<file path="src/rtl/rtc_bus_if.sv">
// Request/response bundle between a host and the RTC multiplexed-bus controller.
interface rtc_bus_if;
  logic       start_wr;
  logic       start_rd;
  logic [7:0] addr;
  logic [7:0] wr_data;
  logic [7:0] ad_in;
  logic       sel;
  logic [7:0] addr_q;
  logic [7:0] data_q;
  logic       ad_oe;
  logic       cs_n;
  logic       ad_n;
  logic       wr_n;
  logic       rd_n;
  logic [7:0] rd_data;
  logic       busy;
  logic       done;

  modport master (
    output start_wr, start_rd, addr, wr_data, ad_in,
    input  sel, addr_q, data_q, ad_oe, cs_n, ad_n, wr_n, rd_n, rd_data, busy, done
  );

  modport slave (
    input  start_wr, start_rd, addr, wr_data, ad_in,
    output sel, addr_q, data_q, ad_oe, cs_n, ad_n, wr_n, rd_n, rd_data, busy, done
  );
endinterface

</file>
<file path="src/rtl/rtc_bus_ctrl.sv">
// Sequencer for a multiplexed address/data RTC bus: address phase, data phase, done pulse.
// Every state except IDLE/DONE lasts PHASE_CYC cycles; all outputs are flops.
module rtc_bus_ctrl #(
  parameter int unsigned PHASE_CYC = 4
) (
  input  logic     clk,
  input  logic     reset,
  rtc_bus_if.slave bus
);

  localparam int unsigned CNT_W = 4;
  localparam int unsigned DAT_W = 8;
  localparam logic [CNT_W-1:0] RELOAD = CNT_W'(PHASE_CYC - 1);

  typedef enum logic [2:0] {
    IDLE, A_SET, A_STB, A_HLD, D_SET, D_STB, D_HLD, DONE
  } state_e;

  state_e             state_q, state_d;
  logic [CNT_W-1:0]   cnt_q, cnt_d;
  logic               is_rd_q, is_rd_d;
  logic [DAT_W-1:0]   addr_lat_q, addr_lat_d;
  logic [DAT_W-1:0]   data_lat_q, data_lat_d;
  logic [DAT_W-1:0]   rd_data_q, rd_data_d;
  logic               sel_q, sel_d;
  logic               ad_oe_q, ad_oe_d;
  logic               cs_n_q, cs_n_d;
  logic               ad_n_q, ad_n_d;
  logic               wr_n_q, wr_n_d;
  logic               rd_n_q, rd_n_d;
  logic               busy_q, busy_d;
  logic               done_q, done_d;

  // State register and all output flops
  always_ff @(posedge clk) begin
    if (reset) begin
      state_q    <= IDLE;
      cnt_q      <= '0;
      is_rd_q    <= 1'b0;
      addr_lat_q <= '0;
      data_lat_q <= '0;
      rd_data_q  <= '0;
      sel_q      <= 1'b0;
      ad_oe_q    <= 1'b0;
      cs_n_q     <= 1'b1;
      ad_n_q     <= 1'b1;
      wr_n_q     <= 1'b1;
      rd_n_q     <= 1'b1;
      busy_q     <= 1'b0;
      done_q     <= 1'b0;
    end else begin
      state_q    <= state_d;
      cnt_q      <= cnt_d;
      is_rd_q    <= is_rd_d;
      addr_lat_q <= addr_lat_d;
      data_lat_q <= data_lat_d;
      rd_data_q  <= rd_data_d;
      sel_q      <= sel_d;
      ad_oe_q    <= ad_oe_d;
      cs_n_q     <= cs_n_d;
      ad_n_q     <= ad_n_d;
      wr_n_q     <= wr_n_d;
      rd_n_q     <= rd_n_d;
      busy_q     <= busy_d;
      done_q     <= done_d;
    end
  end

  // Next state, phase timing, request latching and read capture
  always_comb begin
    state_d    = state_q;
    cnt_d      = cnt_q;
    is_rd_d    = is_rd_q;
    addr_lat_d = addr_lat_q;
    data_lat_d = data_lat_q;
    rd_data_d  = rd_data_q;
    unique case (state_q)
      IDLE: begin
        if (bus.start_wr || bus.start_rd) begin
          state_d    = A_SET;
          cnt_d      = RELOAD;
          is_rd_d    = ~bus.start_wr;
          addr_lat_d = bus.addr;
          data_lat_d = bus.wr_data;
        end
      end
      DONE: begin
        state_d = IDLE;
        cnt_d   = '0;
      end
      default: begin
        if (cnt_q == '0) begin
          cnt_d = RELOAD;
          unique case (state_q)
            A_SET:   state_d = A_STB;
            A_STB:   state_d = A_HLD;
            A_HLD:   state_d = D_SET;
            D_SET:   state_d = D_STB;
            D_STB:   state_d = D_HLD;
            default: begin
              state_d = DONE;
              cnt_d   = '0;
            end
          endcase
        end else begin
          cnt_d = cnt_q - CNT_W'(1);
        end
      end
    endcase
    // Sample the bus on the last cycle of the read strobe
    if (state_q == D_STB && is_rd_q && cnt_q == '0) begin
      rd_data_d = bus.ad_in;
    end
  end

  // Output decode from the upcoming state so the registered pins line up with it
  always_comb begin
    sel_d   = 1'b0;
    ad_oe_d = 1'b0;
    cs_n_d  = 1'b1;
    ad_n_d  = 1'b1;
    wr_n_d  = 1'b1;
    rd_n_d  = 1'b1;
    busy_d  = (state_d != IDLE);
    done_d  = 1'b0;
    unique case (state_d)
      A_SET, A_HLD: begin
        cs_n_d  = 1'b0;
        ad_n_d  = 1'b0;
        ad_oe_d = 1'b1;
      end
      A_STB: begin
        cs_n_d  = 1'b0;
        ad_n_d  = 1'b0;
        ad_oe_d = 1'b1;
        wr_n_d  = 1'b0;
      end
      D_SET, D_HLD: begin
        cs_n_d  = 1'b0;
        sel_d   = 1'b1;
        ad_oe_d = ~is_rd_d;
      end
      D_STB: begin
        cs_n_d = 1'b0;
        sel_d  = 1'b1;
        if (is_rd_d) begin
          rd_n_d = 1'b0;
        end else begin
          wr_n_d  = 1'b0;
          ad_oe_d = 1'b1;
        end
      end
      DONE: done_d = 1'b1;
      default: ;
    endcase
  end

  assign bus.sel     = sel_q;
  assign bus.addr_q  = addr_lat_q;
  assign bus.data_q  = data_lat_q;
  assign bus.ad_oe   = ad_oe_q;
  assign bus.cs_n    = cs_n_q;
  assign bus.ad_n    = ad_n_q;
  assign bus.wr_n    = wr_n_q;
  assign bus.rd_n    = rd_n_q;
  assign bus.rd_data = rd_data_q;
  assign bus.busy    = busy_q;
  assign bus.done    = done_q;

endmodule

</file>
<file path="src/flat_wrapper.sv">
// flat-port wrapper written by rule: the top's interface ports become plain ports
module rtc_bus_ctrl_flat 
#(
  parameter int unsigned PHASE_CYC = 4
)
  (clk, reset, bus_start_wr, bus_start_rd, bus_addr, bus_wr_data, bus_ad_in, bus_sel, bus_addr_q, bus_data_q, bus_ad_oe, bus_cs_n, bus_ad_n, bus_wr_n, bus_rd_n, bus_rd_data, bus_busy, bus_done);
  rtc_bus_if bus_i ();
  input  logic clk;
  input  logic reset;
  input wire logic [$bits(bus_i.start_wr)-1:0] bus_start_wr;
  input wire logic [$bits(bus_i.start_rd)-1:0] bus_start_rd;
  input wire logic [$bits(bus_i.addr)-1:0] bus_addr;
  input wire logic [$bits(bus_i.wr_data)-1:0] bus_wr_data;
  input wire logic [$bits(bus_i.ad_in)-1:0] bus_ad_in;
  output wire logic [$bits(bus_i.sel)-1:0] bus_sel;
  output wire logic [$bits(bus_i.addr_q)-1:0] bus_addr_q;
  output wire logic [$bits(bus_i.data_q)-1:0] bus_data_q;
  output wire logic [$bits(bus_i.ad_oe)-1:0] bus_ad_oe;
  output wire logic [$bits(bus_i.cs_n)-1:0] bus_cs_n;
  output wire logic [$bits(bus_i.ad_n)-1:0] bus_ad_n;
  output wire logic [$bits(bus_i.wr_n)-1:0] bus_wr_n;
  output wire logic [$bits(bus_i.rd_n)-1:0] bus_rd_n;
  output wire logic [$bits(bus_i.rd_data)-1:0] bus_rd_data;
  output wire logic [$bits(bus_i.busy)-1:0] bus_busy;
  output wire logic [$bits(bus_i.done)-1:0] bus_done;
  assign bus_i.start_wr = bus_start_wr;
  assign bus_i.start_rd = bus_start_rd;
  assign bus_i.addr = bus_addr;
  assign bus_i.wr_data = bus_wr_data;
  assign bus_i.ad_in = bus_ad_in;
  assign bus_sel = bus_i.sel;
  assign bus_addr_q = bus_i.addr_q;
  assign bus_data_q = bus_i.data_q;
  assign bus_ad_oe = bus_i.ad_oe;
  assign bus_cs_n = bus_i.cs_n;
  assign bus_ad_n = bus_i.ad_n;
  assign bus_wr_n = bus_i.wr_n;
  assign bus_rd_n = bus_i.rd_n;
  assign bus_rd_data = bus_i.rd_data;
  assign bus_busy = bus_i.busy;
  assign bus_done = bus_i.done;
  rtc_bus_ctrl #(.PHASE_CYC(PHASE_CYC)) u_core (.clk(clk), .reset(reset), .bus(bus_i));
endmodule
</file>
<file path="config.mk">
export PLATFORM = ihp-sg13g2
export DESIGN_NAME = rtc_bus_ctrl_flat
export DESIGN_NICKNAME = d
export VERILOG_FILES = /design/src/rtl/rtc_bus_if.sv /design/src/rtl/rtc_bus_ctrl.sv /design/src/flat_wrapper.sv
export SDC_FILE = /design/constraint.sdc
export NUM_CORES = 1
export LEC_CHECK = 0
export BUFFER_PORTS_ARGS = -buffer_cell sg13g2_buf_2
export CORE_MARGIN = 20
export CORE_UTILIZATION = 57
export DETAILED_ROUTE_END_ITERATION = 16
export GPL_ROUTABILITY_DRIVEN = 1
export MAX_ROUTING_LAYER = Metal4
export PLACE_DENSITY = 0.87
export SETUP_SLACK_MARGIN = 0.1
export SLEW_MARGIN = 0
export SYNTH_ARGS = -nofsm -noshare
export SYNTH_HDL_FRONTEND = slang
export SYNTH_SLANG_ARGS = --single-unit
</file>
<file path="constraint.sdc">
create_clock -name clk -period 2.8 [get_ports clk]
set_input_delay 0.56 -clock clk [delete_from_list [all_inputs] [get_ports clk]]
set_output_delay 0.56 -clock clk [all_outputs]
set_load 0.02 [all_outputs]
</file>
After elaboration in Yosys (flattened, before gate mapping)
Index checks and enable logic that the tools add are counted.

storage, ports and cells
  register bits = 40
  input port bits = 28
  output and inout bits = 32
  word-level logic and storage cells = 63

operators by class
  add/subtract/negate cells = 1
  equality and inequality tests = 14
  multiplexer cells = 18
  bitwise operators = 3
  reduce and logical (&&, ||, !) cells = 13

operators with widths
  kind                   number
  $eq A3 B3 Y1 const B   7
  $pmux W3 S5            1
  $eq A3 B2 Y1 const B   4
  $mux W1                8
  $mux W4                2
  $pmux W4 S2            1
  $eq A3 B1 Y1 const B   2
  $mux W3                2
  $pmux W3 S2            1
  $reduce_or A3 Y1       2
  $reduce_or A6 Y1       1
  $reduce_or A5 Y1       1
  $logic_not A4 Y1       1
  $reduce_or A2 Y1       2
  $sub A4 B1 Y4 const B  1
  $logic_not A3 Y1       1
  $not A1 Y1             3
  $pmux W1 S3            1
  $reduce_bool A3 Y1     1
  $logic_and A1 B1 Y1    2
  $mux W2                1
  $ne A2 B1 Y1 const B   1
  $pmux W1 S2            1
  $reduce_and A2 Y1      1
  $logic_or A1 B1 Y1     1

Depth between registers and ports, before layout
Gate-level depths: netlist of run 1.

  word-level depth = 7
  depth in mapped cells = 7
  mapped depth without buffers = 4

Least setup slack after synthesis of run 1
OpenSTA, ideal clock, no wires.

  path type = input to register
  start = input bus_start_wr
  end = register u_core.addr_lat_q[3] (netlist: u_core.bus.addr_q[3])
  library setup time = 0.127 ns
  data arrival time = 1.181 ns
  data required time = 2.673 ns
  path slack = 1.491 ns
  stages on the path = 6
  buffers on the path = 2
  cell sequence = nor2_1 nand2b_1 buf_2 buf_4 nand2_1 a21oi_2

between the ends
  cells in the longest elaborated chain, start to end = 2

ends and longest elaborated chain
  item                         line                text
  start: declaration           flat_wrapper.sv:10  input wire logic [$bits(bus_i.start_wr)-1:0] bus_start_wr;
  $logic_or A1 B1 Y1           rtc_bus_ctrl.sv:79  if (bus.start_wr || bus.start_rd) begin
  $reduce_and A2 Y1 (no line)  -
  end signal: assignment       rtc_bus_ctrl.sv:55  addr_lat_q <= addr_lat_d;
  end: declaration             rtc_bus_ctrl.sv:22  logic [DAT_W-1:0] addr_lat_q, addr_lat_d;

Every way passes these cells.
A chain may end at the register's enable or synchronous reset.

Worst setup path in the final report of run 1
  start = register u_core.cnt_q[0]
  end = register u_core.rd_data_q[1] (netlist: u_core.bus.rd_data[1])

between the ends
  cells in the longest elaborated chain, start to end = 2

ends and longest elaborated chain
  item                      line                 text
  start: declaration        rtc_bus_ctrl.sv:20   logic [CNT_W-1:0] cnt_q, cnt_d;
  start signal: assignment  rtc_bus_ctrl.sv:53   cnt_q <= cnt_d;
  $logic_not A4 Y1          rtc_bus_ctrl.sv:111  if (state_q == D_STB && is_rd_q && cnt_q == '0) begin
  $logic_and A1 B1 Y1       rtc_bus_ctrl.sv:111
  end signal: assignment    rtc_bus_ctrl.sv:57   rd_data_q <= rd_data_d;
  end: declaration          rtc_bus_ctrl.sv:24   logic [DAT_W-1:0] rd_data_q, rd_data_d;

Every way passes these cells.

==> summary by stage, run 1 <==
Hold path
The class of the tightest hold or removal check is reg2reg. The number of cells on the worst hold path is 2.

Floorplanning
The number of tap cells added at floorplan is 0. The die is 120 µm tall. The starting utilization of the core area is 60.9%. The floorplan step defined a die boundary enclosing around 14000 µm². The site row count is 20. Measured along the x axis, the die boundary spans 120 µm.

The boundary pin count is 60. The core region area is 6020 µm².

Power
The post-layout total power is 1.34 mW. The worst vdd rail ir drop is 5.66 mV. For this design the ratio of total power to cell area is between 200 and 300 nW/µm². Summed over all cells, the static leakage comes to 115 nW.

Placement
The count of buffers added on input and output ports is just under 60. Summed over all nets, the half-perimeter wirelength after detailed placement is 5340 µm. The worst slack at placement is ~1300 ps. The total instance count after detailed placement is 306. The weighted congestion reported at the end of routability-driven placement is 0.626.

Setup path
The maximum net fanout on the critical path is 8. In this run the worst setup path begins at u_core.cnt_q[0]$_SDFFE_PP0P_. The worst setup path is of the reg2reg kind. The signal on the critical path passes through nor4_2, and4_1, buf_1, buf_1, nand2b_1, a21oi_2.

The worst reg-to-reg setup slack is 1440 ps. Data on the critical path is required at its endpoint by 2900 ps. The capture point of the worst reg-to-reg path is u_core.bus.rd_data[1]$_SDFFE_PP0P_. STA classifies the critical path startpoint as a flop. The critical path capture point type is a flop. The start of the worst register-to-register path is u_core.cnt_q[0]$_SDFFE_PP0P_. The largest single stage delay on the critical path is 270 ps. The data arrival time at the worst-slack endpoint is 1470 ps.

The timing endpoint of the critical path is u_core.bus.rd_data[1]$_SDFFE_PP0P_. The slowest stage of the critical path is the and4_1 cell. The cell repeated most along the worst path is buf_1. The cell depth of the worst flop-to-flop path is 6.

Synthesis
The post-synthesis average cell area is 17.9 µm². The share of the synthesized area in the top cell type is 53.4%. The number of warnings printed during yosys synthesis is 1. Of all cell types, the one taking the most synthesized area is dfrbpq_1. The distinct cell type count after synthesis is 32.

The sequential share of the synthesized area is approximately 53%. By area the synthesized netlist is led by dfrbpq_1, a21oi_2, nand2_1. Summing every instance area after synthesis gives 3670 µm². For this run, the leading register cell type out of synthesis is dfrbpq_1. In the synthesized netlist, the cells that appear most often are dfrbpq_1, nand2_1, a21oi_2. By instance count, the leading cell after synthesis is dfrbpq_1. The flip-flop and latch count after synthesis is 40. The synthesized instance count is 205.

GRT
The sum of overflow across all layers after global routing is 0. The first global-routing pass estimated about 10000 µm of wire. Global routing consumed, over all layers together, 9.33% of the routing resources. The maximum number of pins on one net before global-route repair is 9. The number of antenna violations at the first check in global routing is 0. The number of global-route vias before repair is around 1600.

Routing
In this run, the number of DRC markers left after iteration 0 of detailed routing was 87. The residual antenna-violating net count after detailed routing is 0. The first TritonRoute pass finished after 4 iterations.

The post-route DRC violation count is 0. The via total after detailed routing is between 1500 and 2000. The per-cell routed wire length is approximately 21 µm. The routed design has 6590 µm of wire. The per-cell via count in the routed design is approximately 5.1.

Run status
The run finished with clean final reports.

Timing
The hold violation total from the final report came to 0. Static timing analysis puts the maximum clock frequency at roughly 730 MHz. The sum of negative setup slack is 0 ps. The final clock period utilization by the worst path is 48.7%. The final number of max-transition violations is 0. The maximum clock skew at final layout is 5.47 ps. Measured against its own limit, the worst slew margin works out to 90.2%. Setup repair after global routing left no endpoint under its margin. The post-route minimum period is between 1000 and 1500 ps. The number of failing setup endpoints in the final timing report is 0. At the pin with the least slew margin, the transition time is ~250 ps. The max-fanout violation count is 0. After layout, the worst setup slack is 1440 ps.

Run
The number of max-capacitance violations reported is 0.

Clocking
The number of buffers inserted for hold repair after clock tree synthesis is 0. Clock latency on the worst-skew pair, taken at its later pin, is 220 ps. For this design, the sink count on the clock tree is 40. The number of H-tree levels is 3. TritonCTS built the clock tree. The total CTS buffers is 9. Once the clock tree was built, the setup fixing pass inserted 0 buffers. The cell chosen for the clock root is buf_4. The maximum count of clock buffers along a single path is 2.

Clock-pin slew was measured on the worst setup and hold paths at 40 ps. Gates resized during post-CTS repair numbered 0.

Finish
The filler-free cell count of the finished design is 315. The area growth from synthesis to final layout is 23.3%. Summing all multi-input logic gate instances after layout gives 1450 µm². The post-route netlist has 34.0% of its cells at a drive strength greater than 1. Across the whole layout, storage elements account for 1960 µm².

The layout has 284 filler cells. The net count of the finished layout is 345. The final antenna diode count is 0.
==> cell families after synthesis <==
logic type,Yosys count,synth area share (%)
AND/OR/NAND/NOR,94,23.8
AO/OA/AOI/OAI,48,15.2
flip-flops,40,53.4
buffers and inverters,21,6.97
XOR/XNOR,1,0.396
other,1,0.198
==> power by group <==
part	switching [mW]	total [mW]	internal (mW)
Combinational	0.155	0.252	0.0970
Clock	0.118	0.235	0.118
Sequential	0.0216	0.857	0.835
==> area by class of cell <==
type	count	area share, %
inverter	6	0.722
multi-input combinational	143	32.0
tie	40	6.42
sequential	40	43.3
timing repair buffer	77	14.7
clock buffer	9	2.89
==> placed cells by master (no fill, tap or decap), drive strengths merged, types with 3 or more instances in the layout <==
cell type / instances
nor2: 6
a22oi: 3
tiehi: 40
nand4: 4
nand2: 46
nor4: 4
nand3: 3
o21ai: 6
nand2b: 12
a21oi: 35
dfrbpq: 40
and2: 4
nand3b: 3
buf: 86
nor3: 7
inv: 6
==> state kept, by name, indices dropped and copies added (netlist names), 3 cells and up <==
register and flops:
u_core.bus.addr_q 8, u_core.cnt_q 4, u_core.bus.rd_data 8, u_core.state_q 3, u_core.bus.data_q 8
==> layer usage <==
metal	GRT usage, %	routed length [µm]	part of all wire (%)	vias up
Metal1	-	-	-	904
Metal2	17.9	3880	59	691
Metal3	9.92	2610	40	22
Metal4	0	102	1.5	0
Metal5	-	0	0	-
==> worst max-delay path: cells and delay by family (launching register included) <==
kind                   cells  cell delay [ps]
AOI/OAI and AO/OA          1               60
buffers and inverters      2              370
DFF                        1              240
and+or+nand+nor            3              580
==> worst min-delay path by stage <==
stage                                            from                           endpoint  slack [ps]
global placement    u_core.bus.data_q[5]$_SDFFE_PP0P_  u_core.bus.data_q[5]$_SDFFE_PP0P_         290
finish              u_core.bus.addr_q[4]$_SDFFE_PP0P_  u_core.bus.addr_q[4]$_SDFFE_PP0P_         300
global route        u_core.bus.addr_q[4]$_SDFFE_PP0P_  u_core.bus.addr_q[4]$_SDFFE_PP0P_         320
floorplan                u_core.cnt_q[3]$_SDFFE_PP0P_       u_core.cnt_q[3]$_SDFFE_PP0P_         280
detailed placement  u_core.bus.data_q[4]$_SDFFE_PP0P_  u_core.bus.data_q[4]$_SDFFE_PP0P_         290
CTS                 u_core.bus.data_q[4]$_SDFFE_PP0P_  u_core.bus.data_q[4]$_SDFFE_PP0P_         300
==> per-stage QoR <==
step	cell area (µm²)	hold slack, ps	util (%)
6_report	4530	305	75.1
5_1_grt	4530	324	75.1
2_1_floorplan	3950	284	-
3_5_place_dp	4390	292	73.0
3_3_place_gp	4390	288	73.0
4_1_cts	4530	303	75.1
Power figures use the tool's default switching activity.
==> inputs of run 2 (changes only) <==
--- a/config.mk
+++ b/config.mk
@@ -7,11 +7,11 @@
 export LEC_CHECK = 0
 export BUFFER_PORTS_ARGS = -buffer_cell sg13g2_buf_2
 export CORE_MARGIN = 20
-export CORE_UTILIZATION = 57
+export CORE_UTILIZATION = 48
 export DETAILED_ROUTE_END_ITERATION = 16
 export GPL_ROUTABILITY_DRIVEN = 1
 export MAX_ROUTING_LAYER = Metal4
-export PLACE_DENSITY = 0.87
+export PLACE_DENSITY = 0.78
 export SETUP_SLACK_MARGIN = 0.1
 export SLEW_MARGIN = 0
 export SYNTH_ARGS = -nofsm -noshare
==> constraint.sdc (replaced) <==
create_clock -name clk -period 1.1 [get_ports clk]
set_input_delay 0.22 -clock clk [delete_from_list [all_inputs] [get_ports clk]]
set_output_delay 0.22 -clock clk [all_outputs]
set_load 0.02 [all_outputs]
==> summary by stage, run 2 (synthesis gave the netlist of run 1 again) <==
Routing
The overall routed net length is 7450 µm. After detailed routing, the number of vias per cell comes to 5.10. The first routing iteration left 94 violations. The number of detailed-route iterations in the first pass is 4.

The via total after detailed routing is 1758. After detailed routing, the number of remaining DRC violations is 0. The per-cell routed wire length is 21.6 µm. Once detail routing completed, the nets flagged for antenna violations numbered 0.

Finish
The count of fill cells added during filler insertion is ~350. The final antenna diode count is 0. The number of nets in the layout is between 300 and 400. The area growth from synthesis to final layout is 35.4%. Measured on the finished design, the core utilization comes to 68.7%. The filler-free cell count of the finished design is 345. Cells with a size suffix above 1 make up approximately two fifths of the layout. The multi-input combinational cell area is 1510 µm².

The library cell used most frequently in the layout, excluding fill and tap cells, is buf_2. The total area of sequential cells is 1970 µm². In the layout the commonest cells are buf_2, tiehi, dfrbpq_1.

Power
For this design the ratio of total power to cell area is 741 nW/µm². In this run the static leakage power is 175 nW. The worst vdd rail ir drop is 10.1 mV. Overall power consumption after layout is estimated at around 3.7 mW.

Run
Across the run, the number of max-cap violations was 0.

GRT
Entering global routing, the biggest net connects 9 pins. The total global routing track utilization is 8.98%. The wire length of the first global-routing pass is 11300 µm. The number of antenna violations at the first check in global routing is 0. The number of global-route vias before repair is around 1800. The sum of overflow across all layers after global routing is 0.

Setup path
In this run the worst path has a maximum fanout of 5. The type of the setup path with the least slack is reg2reg. The worst setup path is captured at a flop. STA puts the critical path data required time at about 1200 ps. The data arrival time at the worst-slack endpoint is ~1200 ps. The capture point of the worst reg-to-reg path is u_core.bus.sel$_SDFF_PP0_. The cell depth of the worst flop-to-flop path is 6. STA classifies the critical path startpoint as a flop. In this run the worst setup path terminates at u_core.bus.sel$_SDFF_PP0_. The worst reg-to-reg setup slack is 20 ps. The start of the worst register-to-register path is u_core.cnt_q[3]$_SDFFE_PP0P_. Tracing the worst setup path back leads to its startpoint at u_core.cnt_q[3]$_SDFFE_PP0P_.

Timing
The maximum clock frequency is 930 MHz. In the finished design, the share of the clock period the worst path needs comes to a little over nine tenths. Setup violations remaining at the end of the flow were counted as 0. The hold violation total from the final report is 0. Setup repair after global routing could not meet its margin everywhere. At the pin with the least slew margin, the transition time is 242 ps. The post-route minimum period is 1080 ps. The relative max-transition margin is 90.3%. The final number of max-transition violations is 0. The final worst-path setup slack is 24.9 ps.

The max-fanout violation count came to 0. Across the routed clock network, the largest skew measured is between 8 and 9 ps.

Run status
The flow ran to the end, and the final reports show no timing, DRC or antenna violations.

Placement
Once placement completed, the tool counted placed cells totaling between 300 and 400. The count of buffers from port buffering is 59. The total half-perimeter wirelength after legalization and detailed placement is 5620 µm. The congestion estimate from routability-driven global placement came to 0.636. The worst slack at placement is -20.2 ps.

Floorplanning
The design received a total of 0 well taps at floorplan. The starting utilization of the core area is 50.8%. The width of the die is 127 µm. 60 I/O pins were placed.

In this run the standard cell core region covers slightly above 7000 µm². The site row count is 22. The y dimension of the die is 127 µm. The die covers 16200 µm².

Clocking
The number of H-tree levels is 3. In this run, CTS created clock tree buffers numbering 9. TritonCTS built the clock tree. Clock-pin slew was measured on the worst setup and hold paths at 40 ps. The number of buffers inserted for hold repair after clock tree synthesis is 0. CTS saw 40 sinks.

The tree is rooted in a buf_4. The clock reaches the later pin of the worst-skew pair after 230 ps. The clock passes through at most 2 buffers.

Hold path
The tightest min-delay check is of the in2reg type.
run 2: timing repair:
item	4_1_cts	5_1_grt
setup endpoints to repair	28	31
pin swaps	4	13
hold endpoints to repair	0	0
setup buffers	11	6
gates resized for setup	11	20
run 2: worst max-delay path: stages, from the launching register on:
cell and delay, ps:
dfrbpq_2 200, nor4_2 170, buf_2 150, nand4_1 150
buf_2 130, buf_1 80, a21oi_2 60
run 2: how the worst min path moves through the flow:
stage               slack, ps                           endpoint  cells past startpoint                               from
floorplan                 280       u_core.cnt_q[3]$_SDFFE_PP0P_                      2       u_core.cnt_q[3]$_SDFFE_PP0P_
finish                    150  u_core.bus.data_q[2]$_SDFFE_PP0P_                      3                     bus_wr_data[2]
global route              130  u_core.bus.data_q[2]$_SDFFE_PP0P_                      3                     bus_wr_data[2]
detailed placement        290       u_core.cnt_q[3]$_SDFFE_PP0P_                      2       u_core.cnt_q[3]$_SDFFE_PP0P_
CTS                       140  u_core.bus.data_q[2]$_SDFFE_PP0P_                      3                     bus_wr_data[2]
global placement          290  u_core.bus.data_q[4]$_SDFFE_PP0P_                      2  u_core.bus.data_q[4]$_SDFFE_PP0P_
run 2: cell type report:
| class | instances | area share [%] |
|---|---|---|
| multi-input cells | 143 | 30.4 |
| tie cells | 40 | 5.85 |
| repair buffers | 101 | 19.9 |
| clock buffers | 15 | 3.51 |
| inverters | 6 | 0.658 |
| flip-flops and latches | 40 | 39.7 |
run 2: routing by layer:
layer	global-route usage [%]	wire length [µm]
Metal2	17.6	4350
Metal4	0.265	191
Metal5	-	0
Metal3	9.06	2900
run 2: per-stage QoR:
| stage | TNS, ps | hold WS, ps | area [µm²] |
|---|---|---|---|
| after detailed placement | -20.2 | 290 | 4490 |
| final | 0 | 154 | 4970 |
| after CTS | 0 | 143 | 4800 |
| after global routing | -75.0 | 132 | 4970 |
| after global placement | 0 | 287 | 4490 |
| after floorplan | 0 | 277 | 3960 |
run 2: report_power, final:
| group | switching (mW) | internal (mW) | total [mW] |
|---|---|---|---|
| combinational | 0.451 | 0.350 | 0.802 |
| sequential | 0.0491 | 2.13 | 2.18 |
| clock | 0.338 | 0.361 | 0.699 |
==> inputs of run 3 (changes only) <==
--- a/config.mk
+++ b/config.mk
@@ -5,13 +5,14 @@
 export SDC_FILE = /design/constraint.sdc
 export NUM_CORES = 1
 export LEC_CHECK = 0
+export ABC_AREA = 1
 export BUFFER_PORTS_ARGS = -buffer_cell sg13g2_buf_2
 export CORE_MARGIN = 20
-export CORE_UTILIZATION = 48
+export CORE_UTILIZATION = 46
 export DETAILED_ROUTE_END_ITERATION = 16
 export GPL_ROUTABILITY_DRIVEN = 1
 export MAX_ROUTING_LAYER = Metal4
-export PLACE_DENSITY = 0.78
+export PLACE_DENSITY = 0.77
 export SETUP_SLACK_MARGIN = 0.1
 export SLEW_MARGIN = 0
 export SYNTH_ARGS = -nofsm -noshare
==> summary by stage, run 3 <==
Timing
The pin slew with the least headroom to its limit is 172 ps. The maximum clock frequency is 872 MHz. After layout, the worst path uses 104% of the clock period. After routing, the total negative slack on setup checks comes to -73.4 ps. The relative max-transition margin is 93.1%.

The max-fanout violation count is 0. The final number of max-transition violations is 0. Clock skew on the completed layout was measured at around 7 ps. The hold violation total from the final report is 0. The final worst-path setup slack is -46.6 ps.

The number of failing setup endpoints in the final timing report is 3. Setup repair after global routing could not meet its margin everywhere. The post-route minimum period is roughly 1100 ps.

Setup path
The largest single stage delay on the critical path is 190 ps. On the critical path, the stage with the largest delay is an instance of dfrbpq_2. The sort of element at the start of the critical path is a flop. The number of cells on the worst reg-to-reg path is 9. The worst reg-to-reg setup slack is -50 ps. The type of the setup path with the least slack is reg2reg.

Walking the worst path, the cells encountered are nor2_2, nand3_1, nor2_2, nand2_2, nand2b_2, nand2_2, buf_1, nor2_2, nor2b_2. The worst setup path startpoint is u_core.cnt_q[1]$_SDFFE_PP0P_. The worst register-to-register path begins at u_core.cnt_q[1]$_SDFFE_PP0P_. Data on the critical path arrives at its endpoint at 1250 ps. The critical path capture point type is a flop. The maximum net fanout on the critical path is 7. The capture point of the worst reg-to-reg path is u_core.bus.sel$_SDFF_PP0_. In this design, the critical path's most frequently occurring cell is nor2_2. At the worst endpoint, the required time is 1200 ps.

The timing endpoint of the critical path is u_core.bus.sel$_SDFF_PP0_.

Routing
The per-cell routed wire length is between 15 and 20 µm. For this block, the via count after detailed routing is 1615. The uppermost layer routed is Metal4. The post-route DRC violation count is 0. The detailed router put a total of 4010 µm of wire on Metal2.

Summed over all layers, the routed wires come to 6780 µm. After detailed routing, the number of vias per cell comes to 4.75. The Metal3 layer wire length in the routed design is 2680 µm. Once detail routing completed, the nets flagged for antenna violations numbered 0. The number of detailed-route iterations in the first pass is 4. In the detailed route, the total length drawn on Metal4 is 94 µm. For this block, the initial DRC count from the detailed router was a little under 90.

Clocking
Buffers inserted during clock tree synthesis total 9. The CTS tree is done. Clock-pin slew was measured on the worst setup and hold paths at 40 ps. The number of sinks driven by the clock tree is 40. The tree is rooted in a buf_4. The maximum count of clock buffers along a single path is 2. The number of H-tree levels is 3. The latest clock arrival within the worst-skew pair is 230 ps.

Synthesis
The share of synthesized area in the top cell type comes to between 60% and 70%. The most used flip-flop cell after synthesis is dfrbpq_1. Synthesis produced a netlist whose cell count is 193. For this run, the register share of the synthesized area comes to 60.6%. Sorting the synthesized cells by how often they occur yields dfrbpq_1, a21oi_1, inv_1.

Summed over all instances, the cell type with the most area after synthesis is dfrbpq_1. The post-synthesis average cell area is approximately 17 µm². In this run, synthesis produced a sequential element count of 40. The post-synthesis instance area is 3240 µm². By instance count, the leading cell after synthesis is dfrbpq_1. Ranked by total cell area, the synthesized netlist is headed by dfrbpq_1, a21oi_1, o21ai_1. The number of warnings printed during yosys synthesis is 1. The distinct cell type count after synthesis is 24.

GRT
The wire length of the first global-routing pass is 10300 µm. The maximum number of pins on one net before global-route repair is 9. The number of global-route vias before repair came to 1680. The number of antenna violations at the first check in global routing is 0. In the global route stage, overall resource usage came out at under 10%.

The sum of overflow across all layers after global routing is 0.

Finish
In the final layout, the multi-input gates occupy 1090 µm². In the layout the commonest cells are buf_2, tiehi, dfrbpq_1. The area growth from synthesis to final layout is 44.3%. The number of nets in the layout is between 300 and 400. The repair_antennas step left the layout with diodes totalling 0. The sequential cells in the finished layout cover a total of 1970 µm². The post-route netlist has 32.6% of its cells at a drive strength greater than 1. Counting the fill cells in the layout gives 321.

The most common library cell in the layout ignoring fill and taps is buf_2. The post-route cell area is 4670 µm². The count of cells in the finished layout, fillers not included, comes to 340.

Floorplanning
60 I/O pins were placed. The initialized floorplan defines 21 standard-cell rows. The core region area is 6630 µm².

During tapcell insertion the tool placed 0 well taps. Once the floorplan was initialized, standard cells occupied 48.8% of the core. The area enclosed by the die boundary is 15300 µm². From left edge to right edge, the die measures 124 µm. The y dimension of the die is between 100 and 150 µm.

Power
The analysis attributes to cell leakage a power of 151 nW. The post-layout total power is 4.58 mW. In this run the power density over the cells is 981 nW/µm². The worst vdd rail ir drop is 24.3 mV.

Placement
Routability-driven placement finished with a final weighted congestion of 0.638. The worst slack at placement is ~1.3 ps. During placement, the flow inserted port buffers numbering 59.

The total instance count after detailed placement is 313. The placed instances occupy a cell area of 4240 µm². The wire-length estimate of the detail-placed layout is approximately 5100 µm.

Hold path
The tightest min-delay check is of the in2reg type.

Run status
The final reports fail on negative setup slack. The flow ran to the end, but the final reports show violations.

Run
The number of max-capacitance violations reported is 0.
run 3: changes by cell type after synthesis, moves of 7 or more:
cell      delta
nand3_1      +7
o21ai_1     +20
nand2_1     -14
nand2_2     -15
a21oi_2     -18
nand2b_1    -12
a21oi_1     +14
inv_1       +23
run 3: worst min path at each step:
stage	startpoint	to	slack, ps	depth (start not counted)
5_1_grt	reset	u_core.state_q[0]$_SDFF_PP0_	160	2
4_1_cts	reset	u_core.state_q[0]$_SDFF_PP0_	170	2
2_1_floorplan	u_core.cnt_q[3]$_SDFFE_PP0P_	u_core.cnt_q[3]$_SDFFE_PP0P_	270	2
3_3_place_gp	u_core.bus.data_q[3]$_SDFFE_PP0P_	u_core.bus.data_q[3]$_SDFFE_PP0P_	270	2
3_5_place_dp	u_core.bus.addr_q[7]$_SDFFE_PP0P_	u_core.bus.addr_q[7]$_SDFFE_PP0P_	280	2
6_report	reset	u_core.state_q[0]$_SDFF_PP0_	170	2
run 3: cell type report:
type,count,area share [%]
inverter,30,3.54
clock buffer,16,3.89
tie,40,6.22
timing repair buffer,100,20.8
multi-input combinational,114,23.4
sequential,40,42.2
run 3: metal layers:
metal | track usage [%] | vias to the layer above
Metal3 | 8.52 | 16
Metal1 | - | 909
Metal5 | - | -
Metal2 | 16.8 | 690
Metal4 | 0 | 0
run 3: cell families (layout without fill, tap and decap cells):
logic type,after synthesis,in the layout,synth area share [%]
xor gates and xnor gates,2,2,0.897
and+or+nand+nor,55,55,15.1
other,1,40,0.224
DFF,40,40,60.6
buffers and inverters,38,146,7.18
AOI/OAI and AO/OA,57,57,16.0
run 3: where the power goes:
part	total, mW	internal, mW	switching, mW
logic	1.42	0.648	0.774
registers	2.44	2.36	0.0858
clock network	0.711	0.371	0.339
total	4.58	3.38	1.20
run 3: per-stage QoR:
| stage | utilization, % | hold slack, ps |
|---|---|---|
| floorplan | - | 271 |
| finish | 70.4 | 167 |
| detailed placement | 64.0 | 277 |
| global route | 70.4 | 160 |
| CTS | 68.1 | 167 |
| global placement | 64.0 | 274 |
run 3: what timing repair did:
action,4_1_cts,5_1_grt
setup buffers,7,4
resized for setup,7,27
pin swaps,9,19
setup endpoints to repair,28,35
hold buffers,0,0
run 3: worst max-delay path: cells and delay by family (launching register included):
kind / cells / cell delay, ps
AND/OR/NAND/NOR: 8 / 730
flip-flops: 1 / 190
buffers and inverters: 1 / 110
